[src/rtl/spi_controller.sv]
// SPI mode-0 initiator: serialises one 16-bit {rw,addr,wdata} frame, MSB first.
// Ports: clk, nrst (sync, active-low); start/rw/addr/wdata command in;
//        busy, done status out; SCLK, nCS, MOSI serial link out (all registered).
module spi_controller #(
    parameter int unsigned CLK_DIV    = 4,
    parameter int unsigned CS_SETUP   = 2,
    parameter int unsigned CS_HOLD    = 4,
    parameter int unsigned GAP_CYCLES = 4
) (
    input  logic       clk,
    input  logic       nrst,
    input  logic       start,
    input  logic       rw,
    input  logic [6:0] addr,
    input  logic [7:0] wdata,
    output logic       busy,
    output logic       done,
    output logic       SCLK,
    output logic       nCS,
    output logic       MOSI
);

    typedef enum logic [2:0] {
        IDLE,
        SETUP,
        SHIFT,
        HOLD,
        GAP
    } state_t;

    localparam logic [7:0] DIV_LAST   = 8'(CLK_DIV - 1);
    localparam logic [7:0] SETUP_LAST = 8'(CS_SETUP - 1);
    localparam logic [7:0] HOLD_LAST  = 8'(CS_HOLD - 1);
    localparam logic [7:0] GAP_LAST   = 8'(GAP_CYCLES - 1);

    state_t      state_q, state_d;
    logic [15:0] sr_q, sr_d;
    logic [7:0]  div_q, div_d;
    logic [4:0]  bit_cnt_q, bit_cnt_d;
    logic [7:0]  cnt_q, cnt_d;
    logic        sclk_q, sclk_d;
    logic        ncs_q, ncs_d;
    logic        mosi_q, mosi_d;
    logic        busy_q, busy_d;
    logic        done_q, done_d;

    always_comb begin
        state_d   = state_q;
        sr_d      = sr_q;
        div_d     = div_q;
        bit_cnt_d = bit_cnt_q;
        cnt_d     = cnt_q;
        sclk_d    = sclk_q;
        ncs_d     = ncs_q;
        mosi_d    = mosi_q;
        busy_d    = busy_q;
        done_d    = 1'b0;
        unique case (state_q)
            IDLE: begin
                if (start) begin
                    state_d   = SETUP;
                    sr_d      = {rw, addr, wdata};
                    div_d     = '0;
                    bit_cnt_d = '0;
                    cnt_d     = '0;
                    sclk_d    = 1'b0;
                    ncs_d     = 1'b0;
                    mosi_d    = rw;
                    busy_d    = 1'b1;
                end
            end
            SETUP: begin
                if (cnt_q == SETUP_LAST) begin
                    state_d = SHIFT;
                    div_d   = '0;
                    cnt_d   = '0;
                end else begin
                    cnt_d = cnt_q + 8'd1;
                end
            end
            SHIFT: begin
                if (div_q == DIV_LAST) begin
                    div_d  = '0;
                    sclk_d = ~sclk_q;
                    // Falling edge: advance to the next bit.
                    if (sclk_q) begin
                        if (bit_cnt_q != 5'd16) begin
                            bit_cnt_d = bit_cnt_q + 5'd1;
                        end
                        if (bit_cnt_q == 5'd15) begin
                            // Last fall: keep bit 0 on MOSI through HOLD.
                            state_d = HOLD;
                            cnt_d   = '0;
                        end else begin
                            sr_d   = {sr_q[14:0], 1'b0};
                            mosi_d = sr_q[14];
                        end
                    end
                end else begin
                    div_d = div_q + 8'd1;
                end
            end
            HOLD: begin
                if (cnt_q == HOLD_LAST) begin
                    state_d = GAP;
                    cnt_d   = '0;
                    ncs_d   = 1'b1;
                    mosi_d  = 1'b0;
                end else begin
                    cnt_d = cnt_q + 8'd1;
                end
            end
            GAP: begin
                if (cnt_q == GAP_LAST) begin
                    state_d = IDLE;
                    cnt_d   = '0;
                    busy_d  = 1'b0;
                    done_d  = 1'b1;
                end else begin
                    cnt_d = cnt_q + 8'd1;
                end
            end
            default: begin
                state_d = IDLE;
            end
        endcase
    end

    always_ff @(posedge clk) begin
        if (!nrst) begin
            state_q   <= IDLE;
            sr_q      <= '0;
            div_q     <= '0;
            bit_cnt_q <= '0;
            cnt_q     <= '0;
            sclk_q    <= 1'b0;
            ncs_q     <= 1'b1;
            mosi_q    <= 1'b0;
            busy_q    <= 1'b0;
            done_q    <= 1'b0;
        end else begin
            state_q   <= state_d;
            sr_q      <= sr_d;
            div_q     <= div_d;
            bit_cnt_q <= bit_cnt_d;
            cnt_q     <= cnt_d;
            sclk_q    <= sclk_d;
            ncs_q     <= ncs_d;
            mosi_q    <= mosi_d;
            busy_q    <= busy_d;
            done_q    <= done_d;
        end
    end

    assign busy = busy_q;
    assign done = done_q;
    assign SCLK = sclk_q;
    assign nCS  = ncs_q;
    assign MOSI = mosi_q;

endmodule
[config.mk]
export PLATFORM = asap7
export DESIGN_NAME = spi_controller
export DESIGN_NICKNAME = d
export VERILOG_FILES = /design/src/rtl/spi_controller.sv
export SDC_FILE = /design/constraint.sdc
export NUM_CORES = 1
export LEC_CHECK = 0
export BUFFER_PORTS_ARGS = -buffer_cell BUFx2_ASAP7_75t_R
export CAP_MARGIN = 30
export CORE_MARGIN = 0.75
export CORE_UTILIZATION = 63
export CORNER = WC
export CTS_CLUSTER_DIAMETER = 5
export CTS_CLUSTER_SIZE = 14
export DETAILED_ROUTE_END_ITERATION = 16
export PLACE_DENSITY = 0.85
export SETUP_SLACK_MARGIN = 20.0
export SYNTH_ARGS = -nofsm -noshare
export SYNTH_HDL_FRONTEND = slang
export SYNTH_SLANG_ARGS = --single-unit
[constraint.sdc]
# times in ps, capacitances in fF
create_clock -name clk -period 950 [get_ports clk]
set_input_delay 190 -clock clk [delete_from_list [all_inputs] [get_ports clk]]
set_output_delay 190 -clock clk [all_outputs]
set_load 2 [all_outputs]
# == Word-level counts from Yosys, hierarchy flattened ==
# Index checks and enable logic that the tools add are counted.
# classes
n_addsub,3
n_eq_ne,18
n_mux,42
bitwise,1
reduce_logical,18
# ops
op,n
$mux W8,8
$mux W15,4
$pmux W8 S4,1
$pmux W15 S2,1
$pmux W8 S3,1
$mux W3,7
$mux W5,4
$ne A2 B2 Y1 const B,9
$add A8 B1 Y8 const B,2
$eq A8 B2 Y1 const B,2
$pmux W3 S5,1
$reduce_and A5 Y1,3
$reduce_and A3 Y1,4
$mux W1,10
$pmux W5 S2,1
$eq A8 B1 Y1 const B,1
$reduce_and A7 Y1,1
$eq A3 B2 Y1 const B,2
$pmux W1 S2,3
$reduce_and A6 Y1,1
$reduce_bool A2 Y1,3
$reduce_bool A3 Y1,2
$add A5 B1 Y5 const B,1
$eq A5 B4 Y1 const B,1
other kinds (9),9
# totals
register_bits,44
input_bits,19
output_inout_bits,5

# == Logic depth before layout (Yosys ltp) ==
# Gate-level depths: netlist (run 1).
# depth
depth_word,5
ltp_mapped,7

# == Least setup slack after synthesis (run 1) ==
# OpenSTA, ideal clock, no wires.
# synth_path
path_kind,in2reg
from,input port start
to,register bit_cnt_q[3]
setup_ps,28.4
arrival_ps,467.8
path_slack_ps,453.8
cell_stages,6
path_buffers,2
path_cell_list,AND4x1 -> BUFx2 -> AO21x1 -> BUFx2 -> AND5x1 -> OA21x2
# synth_via
elab_chain_cells,2
# synth_rtl
item,line,source
from (decl),12,"input logic start,"
$ne A2 B2 Y1 (no source line),n/a,
$reduce_and A5 Y1 (no source line),n/a,
to (signal assigned),145,bit_cnt_q <= bit_cnt_d;
to (decl),39,"logic [4:0] bit_cnt_q, bit_cnt_d;"
# Every way passes these cells.
# A chain may end at the register's enable or synchronous reset.

# == Final worst setup path (run 1) ==
# layout_path
from,register state_q[1]
to,register sr_q[1]
# layout_via
elab_chain_cells,3
# layout_rtl
item,line,source
from (decl),36,"state_t state_q, state_d;"
from (signal assigned),142,state_q <= state_d;
$eq A3 B2 Y1 or $logic_not A3 Y1 (tied branches),58,unique case (state_q)
$ne A2 B2 Y1 (no source line) or $reduce_bool A2 Y1 (tied branches),n/a,
$reduce_and A5 Y1 (no source line),n/a,
to (signal assigned),143,sr_q <= sr_d;
to (decl),37,"logic [15:0] sr_q, sr_d;"
# Parallel ways exist; a longest one is shown, timed or not.

==> impl_metrics.tcl, run 1 <==
set metrics [dict create \
    start_util 0.656 \
    grt_pass1_wl_um 1070 \
    worst_setup_path_start_kind "flip-flop" \
    fin_skew_ps 8.49 \
    max_clock_freq_mhz 1550 \
    p_comb_frac 0.436 \
    ys_ff_latch 44 \
    rows 28 \
    placed_area_sq_um 39.7 \
    final_cell_area_sq_um 40.3 \
    status "complete, no violations" \
    utilization 0.686 \
    fin_crit_ps 643 \
    clock_latency_ps 81 \
    grt_pass1_vias 2449 \
    reg2reg_to "sr_q[1]" \
    slew_violations 0 \
    cts_resized 0 \
    vdd_drop_max_mv 1.33 \
    p_leak_nw 461 \
    drt_wl_total_um 645 \
    gp_congestion 0.623 \
    synth-main-ff-cell "DFFHQNx1" \
    vias 2702 \
    cts_tree "built" \
    dr.pass1.iters 4 \
    syn_inst 298 \
    ff2ff_path_depth 5 \
    dp.final_hpwl_um 462 \
    hold_viol 0 \
    numClockSinks 44 \
    tns_ps 0 \
    grt-ovfl-total 0 \
    hold_class "reg -> reg" \
    h-tree-depth 2 \
    rr_startpoint "state_q[1]" \
    wl_m4_um 62 \
    setup_viol 0 \
    min_from "sr_q[8]" \
    wl_m3_um 320 \
    avgSynthCellArea_sq_um 0.129 \
    yosys_warnings 1 \
    drt-wirelength-per-cell_um 1.80 \
    drtIter0Drc 89 \
    clockRootBuffer "BUFx2" \
    die_x_um 9.32 \
    dpl.cell_count 352 \
    p_clk_frac 0.138 \
    crit_fanout 16 \
    p_sw_mw 0.0570 \
    numCtsBuffers 5 \
    pin_count 24 \
    rsz0062_at_grt "no" \
    drv_cap 0 \
    period_share 0.677 \
    fin_nets 322 \
    fp.dieH_um 9.32 \
    powerDensity_nw_per_um2 3620 \
    dieArea_sq_um 86.9 \
    m2_length_um 250 \
    worstPathRequired_ps 1004 \
    r2r_setup_slack_ps 307 \
    power.total_mw 0.146 \
    core_sq_um 58.8 \
    netlist_area_sq_um 38.6 \
    antenna_cells 0 \
    holdPathStages 1 \
    clk_pin_slew_ps 59 \
    max-slew-margin-rel 0.0991 \
    drc 0 \
    ys_types 32 \
    crit_type "reg -> reg" \
    pwr-share-seq 0.427 \
    cp-end-kind "flip-flop" \
    synth_fp_nets 317 \
    min_to "sr_q[8]" \
    internal-power_mw 0.0886 \
    clock_path_buffers 2 \
    cts_setup_buffers 0 \
    via_per_inst 7.53 \
    area.growth.synth_to_final_pct 4.57 \
    grtUsageTotal 0.0930 \
    grt_max_degree 32 \
    worst_slew_pin_slew_ps 288 \
    hold_buffers 0 \
    ant_nets 0 \
    finalNonFillerCells 359 \
    sw_frac_of_total 0.390 \
    ys_seq_area_frac 0.333 \
    drive_above_1_share 0.310 \
    synthArstFlopShare 0 \
    cp.arrival_ps 698 \
    port_buffers 23 \
]
==> stage by stage <==
| step | worst slack, ps | hold slack (ps) |
|---|---|---|
| 4_1_cts | 315 | 84.0 |
| 3_5_place_dp | 330 | 83.6 |
| 6_report | 307 | 83.4 |
| 5_1_grt | 278 | 85.2 |
| 3_3_place_gp | 351 | 83.0 |
| 2_1_floorplan | 454 | 79.0 |
==> cell usage in the layout, fill, tap and decap left out <==
cell,synthesis,routed
DFFHQNx1,44,44
BUFx2,21,30
INVx1,28,28
OA211x2,22,22
NAND2x1,21,21
AOI211x1,18,18
OR3x1,17,17
OA21x2,15,15
OAI21x1,13,13
AND4x1,12,12
NOR2x1,10,10
AO21x1,10,10
AND3x1,9,9
AND2x2,8,8
AOI21x1,8,8
OR4x1,6,6
OR2x2,4,4
AND5x1,4,4
AO32x1,4,4
AND4x2,3,3
OA31x2,3,3
NOR3x1,2,2
AND3x2,2,2
AO33x2,2,2
BUFx4f,0,2
AO31x2,1,1
INVx2,1,1
OAI22x1,1,1
AOI221x1,1,1
AOI22x1,1,1
AO211x2,1,1
==> worst max-delay path, stage by stage, from the launching register on <==
cell and delay [ps]:
DFFHQNx1 139, INVx1 70, AND3x1 127, AO21x1 118
OAI21x1 121, AOI211x1 35
==> power by group through the flow <==
stage          registers [mW]  clock network (mW)  logic, mW
3_5_place_dp           0.0642                   0     0.0630
6_report               0.0623              0.0201     0.0636
4_1_cts                0.0623              0.0203     0.0633
5_1_grt                0.0629              0.0219     0.0668
3_3_place_gp           0.0641                   0     0.0624
2_1_floorplan          0.0607                   0     0.0631
==> final cells by class <==
type                       instances  area (sq um)
multi-input combinational        198          22.2
clock buffer                       7         0.598
inverter                          29          1.28
sequential                        44          12.8
tap                               56          1.63
fill                             318          18.5
timing repair buffer              25          1.82
==> state kept, by name, summed over array words and instances, names as in the netlist, 3 cells and up <==
signal / flops
bit_cnt_q: 5
cnt_q: 8
state_q: 3
sr_q: 15
div_q: 8
==> cell families (layout without fill, tap and decap cells) <==
logic type / count (synthesis) / count (layout) / synth area share
AOI/OAI and AO/OA: 100 / 100 / 0.336
buffers and inverters: 56 / 61 / 0.0926
DFF: 44 / 44 / 0.333
and+or+nand+nor: 98 / 98 / 0.239
==> metal layers <==
metal,global-route usage,part of all wire,vias to the layer above
M6,0,0,0
M7,0,0,-
M3,0.178,0.50,139
M4,0.0314,0.096,23
M2,0.220,0.39,1447
M1,-,-,1093
M5,0.0241,0.019,0
==> synthesized netlist by cell type, types with 4 or more instances <==
cell,number,area [sq um]
DFFHQNx1,44,12.8
INVx1,28,1.22
OA211x2,22,2.57
BUFx2,21,1.53
NAND2x1,21,1.84
AOI211x1,18,3.15
OR3x1,17,1.49
OA21x2,15,1.53
OAI21x1,13,1.52
AND4x1,12,1.22
AO21x1,10,0.875
NOR2x1,10,0.875
AND3x1,9,0.787
AND2x2,8,0.700
AOI21x1,8,0.933
OR4x1,6,0.612
AND5x1,4,0.467
AO32x1,4,0.467
BUFx6f,4,0.583
OR2x2,4,0.350
==> worst max path at each step <==
stage	from	end	slack [ps]	cells after the start
2_1_floorplan	start	bit_cnt_q[3]	454	6
3_5_place_dp	state_q[1]	sr_q[9]	330	5
6_report	state_q[1]	sr_q[1]	307	5
4_1_cts	state_q[1]	sr_q[9]	315	5
5_1_grt	state_q[1]	sr_q[11]	278	5
3_3_place_gp	state_q[1]	sr_q[10]	351	5
Note: power is estimated with default switching activity, not from simulation.
==> run 2, diff against run 1 <==
Settings changed: CORE_UTILIZATION 63 to 60, PLACE_DENSITY 0.85 to 0.82.
Clock period 950 ps to 650 ps, I/O delays scaled along.
==> impl_metrics.tcl, run 2 (synthesized netlist as in run 1, its figures left out) <==
set metrics [dict create \
    status "complete, no violations" \
    pin_count 24 \
    hold_buffers 0 \
    cp-end-kind "flip-flop" \
    max-slew-margin-rel 0.241 \
    vdd_drop_max_mv 1.39 \
    vias 2723 \
    worst_setup_path_start_kind "flip-flop" \
    drtIter0Drc 77 \
    dieArea_sq_um 90.6 \
    clk_pin_slew_ps 66 \
    top_regs "sr_q x15, cnt_q x8, div_q x8" \
    clock_path_buffers 2 \
    numClockSinks 44 \
    rows 29 \
    period_share 0.852 \
    drv_cap 0 \
    via_per_inst 7.44 \
    rsz0062_at_grt "no" \
    grt_max_degree 32 \
    antenna_cells 0 \
    slew_violations 0 \
    fillers 339 \
    dp.final_hpwl_um 445 \
    grt_pass1_vias 2543 \
    cp_cell_sequence "INVx1 > OR3x1 > BUFx2 > NAND2x1 > OA211x2 > AOI211x1" \
    powerDensity_nw_per_um2 5620 \
    core_sq_um 62.6 \
    drive_above_1_share 0.321 \
    crit_type "reg -> reg" \
    fin_skew_ps 9.35 \
    crit_fanout 28 \
    clockRootBuffer "BUFx2" \
    fin_nets 326 \
    largest_register_ffs 15 \
    setup_viol 0 \
    start_util 0.616 \
    drt_wl_total_um 629 \
    fp.dieH_um 9.52 \
    hold_class "reg -> reg" \
    area.growth.synth_to_final_pct 6.73 \
    ant_nets 0 \
    port_buffers 23 \
    cp.arrival_ps 613 \
    final_common_cell "DFFHQNx1" \
    cp_slowest_stage_delay_ps 154 \
    hold_viol 0 \
    fin_crit_ps 554 \
    drt-wirelength-per-cell_um 1.72 \
    cp_slowest_cell "DFFHQNx1" \
    drc 0 \
    p_leak_nw 478 \
    worst_slew_pin_slew_ps 243 \
    grtUsageTotal 0.0916 \
    gp_congestion 0.610 \
    dpl.cell_count 358 \
    largest_register "sr_q" \
    cts_tree "built" \
    h-tree-depth 2 \
    tns_ps 0 \
    cts_resized 0 \
    final_cell_mix "DFFHQNx1, BUFx2, INVx1" \
    clock_latency_ps 84 \
    worstPathRequired_ps 709 \
    max_clock_freq_mhz 1810 \
    cts_setup_buffers 0 \
    finalNonFillerCells 366 \
    numCtsBuffers 5 \
    dr.pass1.iters 4 \
    grt-ovfl-total 0 \
    die_x_um 9.52 \
    grt_pass1_wl_um 1090 \
]
-- run 2: cell types whose count changed in the layout (fill, tap and decap cells not counted), sizes merged --
cell  delta
BUF      +4
INV      +1
-- run 2: path summary, 6_finish.rpt --
| path | from | endpoint | slack (ps) | cells past startpoint |
|---|---|---|---|---|
| max | state_q[2] | sr_q[2] | 96 | 6 |
| min | div_q[6] | div_q[6] | 82 | 1 |
| max reg2reg | state_q[2] | sr_q[2] | 96 | 6 |
| min reg2reg | div_q[6] | div_q[6] | 82 | 1 |
-- run 2: metal layers --
metal / wire (um) / track usage / up-vias
M1: - / - / 1102
M2: 263 / 0.223 / 1474
M3: 310 / 0.180 / 124
M4: 41 / 0.0207 / 23
M5: 13 / 0.0226 / 0
M6: 0 / 0 / 0
M7: 0 / 0 / -
-- run 2: through the flow --
stage	util	setup WS, ps	cell area (sq um)	hold WS [ps]	total power, mW
2_1_floorplan	-	209	38.6	79.0	0.181
3_3_place_gp	0.640	127	40.1	83.9	0.187
3_5_place_dp	0.640	121	40.1	83.6	0.187
4_1_cts	0.658	107	41.2	82.3	0.231
5_1_grt	0.658	82.0	41.2	85.7	0.239
6_report	0.658	96.3	41.2	81.8	0.231
-- run 2: layout make-up --
type	instances	area [sq um]	share of cell area
Inverter	29	1.28	0.0312
Tap cell	58	1.69	0.0411
Sequential cell	44	12.8	0.312
Timing Repair Buffer	29	2.11	0.0514
Clock inverter	1	0.0729	0.00177
Multi-Input combinational cell	198	22.2	0.538
Clock buffer	7	1.01	0.0244
-- run 2: power breakdown --
group | leakage [nW] | internal, mW | switching, mW | total, mW
Sequential | 117 | 0.0802 | 0.00943 | 0.0897
Combinational | 341 | 0.0403 | 0.0554 | 0.0961
Clock | 19.9 | 0.0239 | 0.0214 | 0.0453
Total | 478 | 0.144 | 0.0863 | 0.231
-- run 2: worst max-delay path, delay by kind of cell (launching register included) --
family / cells / cell delay, ps
AOI/OAI and AO/OA: 2 / 87
buffers and inverters: 2 / 181
DFF: 1 / 154
and+or+nand+nor: 2 / 99
==> run 3, diff against run 2 <==
Settings changed: CORE_UTILIZATION 60 to 54, PLACE_DENSITY 0.82 to 0.78.
Clock period 650 ps to 470 ps, I/O delays scaled along.
==> impl_metrics.tcl, run 3 (synthesized netlist as in run 1, its figures left out) <==
set metrics [dict create \
    multi_input_area_sq_um 22.2 \
    h-tree-depth 2 \
    setup_viol 0 \
    drt-wirelength-per-cell_um 1.64 \
    die_x_um 9.95 \
    wl_m3_um 315 \
    ant_nets 0 \
    final_common_cell "BUFx2" \
    max-slew-margin-rel 0.505 \
    fin_skew_ps 8.74 \
    start_util 0.547 \
    wl_m4_um 51 \
    regArea_sq_um 12.8 \
    cp_slowest_stage_delay_ps 106 \
    drv_cap 0 \
    fp.dieH_um 9.95 \
    cp_slowest_cell "DFFHQNx1" \
    worstPathRequired_ps 533 \
    cp.arrival_ps 501 \
    worst_setup_path_start_kind "flip-flop" \
    hold_class "in -> reg" \
    period_share 0.932 \
    grt_pass1_wl_um 1110 \
    dr.pass1.iters 2 \
    via_per_inst 7.33 \
    drt_wl_total_um 651 \
    dp.final_hpwl_um 469 \
    dieArea_sq_um 99.0 \
    fin_nets 352 \
    clock_latency_ps 84 \
    holdWs_ps 55.0 \
    core_sq_um 70.5 \
    p_leak_nw 523 \
    max_clock_freq_mhz 2280 \
    rows 31 \
    numCtsBuffers 5 \
    grt_max_degree 31 \
    top_regs "sr_q x15, cnt_q x8, div_q x8" \
    cp_cell_sequence "AND4x2 > AND4x2 > AOI211x1 > BUFx5 > OR3x1 > AOI21x1" \
    drtIter0Drc 33 \
    pin_count 24 \
    clockRootBuffer "BUFx2" \
    dpl.cell_count 378 \
    fillers 377 \
    finalNonFillerCells 396 \
    numClockSinks 44 \
    cpMostUsedCell "AND4x2" \
    drc 0 \
    powerDensity_nw_per_um2 7640 \
    rsz0062_at_grt "yes" \
    hold_viol 0 \
    r2r_setup_slack_ps 32 \
    cts_tree "built" \
    grtUsageTotal 0.0839 \
    antenna_cells 0 \
    largest_register_ffs 15 \
    gp_congestion 0.589 \
    clk_pin_slew_ps 65 \
    slew_violations 0 \
    clock_path_buffers 2 \
    status "complete, no violations" \
    drive_above_1_share 0.380 \
    worst_slew_pin_slew_ps 158 \
    vdd_drop_max_mv 2.55 \
    cp-end-kind "flip-flop" \
    largest_register "sr_q" \
    final_cell_mix "BUFx2, DFFHQNx1, INVx1" \
    grt_pass1_vias 2625 \
    port_buffers 23 \
    hold_buffers 0 \
    vias 2904 \
    crit_fanout 14 \
    crit_type "reg -> reg" \
    grt-ovfl-total 0 \
    area.growth.synth_to_final_pct 12.7 \
    m2_length_um 267 \
    tns_ps 0 \
    fin_crit_ps 438 \
]
==> run 3: cell type report <==
type                    count  share of cell area
repair buffers             55              0.0980
clock buffers               7              0.0232
flip-flops and latches     44               0.296
multi-input cells         198               0.510
well taps                  62              0.0416
clock inverters             1             0.00168
inverters                  29              0.0295
==> run 3: critical path: cells and delay by family, from the launching register on <==
family | cells | cell delay, ps
and+or+nand+nor | 3 | 202
DFF | 1 | 106
buffers and inverters | 1 | 56
AOI/OAI and AO/OA | 2 | 51
==> run 3: where the power goes <==
group	leakage, nW	internal, mW	switching, mW	total (mW)
logic	386	0.0656	0.0820	0.148
clock network	19.9	0.0331	0.0297	0.0628
registers	117	0.111	0.0101	0.121
==> run 3: path summary, 6_finish.rpt <==
kind                  from        to  cells past startpoint
hold / removal        nrst  cnt_q[5]                      3
hold reg to reg   div_q[6]  div_q[6]                      1
setup / recovery  cnt_q[3]  div_q[6]                      6
setup reg to reg  cnt_q[3]  div_q[6]                      6
==> run 3: stage by stage <==
step	total power, mW	setup slack [ps]	util	cell area (sq um)
after CTS	0.329	28.1	0.608	42.8
final	0.332	32.2	0.616	43.4
after detailed placement	0.266	17.2	0.588	41.5
after global placement	0.265	24.7	0.588	41.5
after floorplan	0.250	29.1	-	38.6
after global routing	0.344	18.6	0.616	43.4
==> run 3: routing by layer <==
metal  track usage  part of all wire  vias to the layer above
M3           0.167              0.48                      163
M5          0.0225             0.026                        0
M1               -                 -                     1154
M4          0.0228             0.078                       24
M7               0                 0                        -
M2           0.195              0.41                     1563
M6               0                 0                        0
==> run 3: what timing repair did <==
item                                   in CTS  in global routing
gates resized for setup                     0                  5
endpoints found under the hold margin       0                  0
pin swaps                                   1                  0
setup endpoints to repair                  15                 22
setup buffers                               3                  7
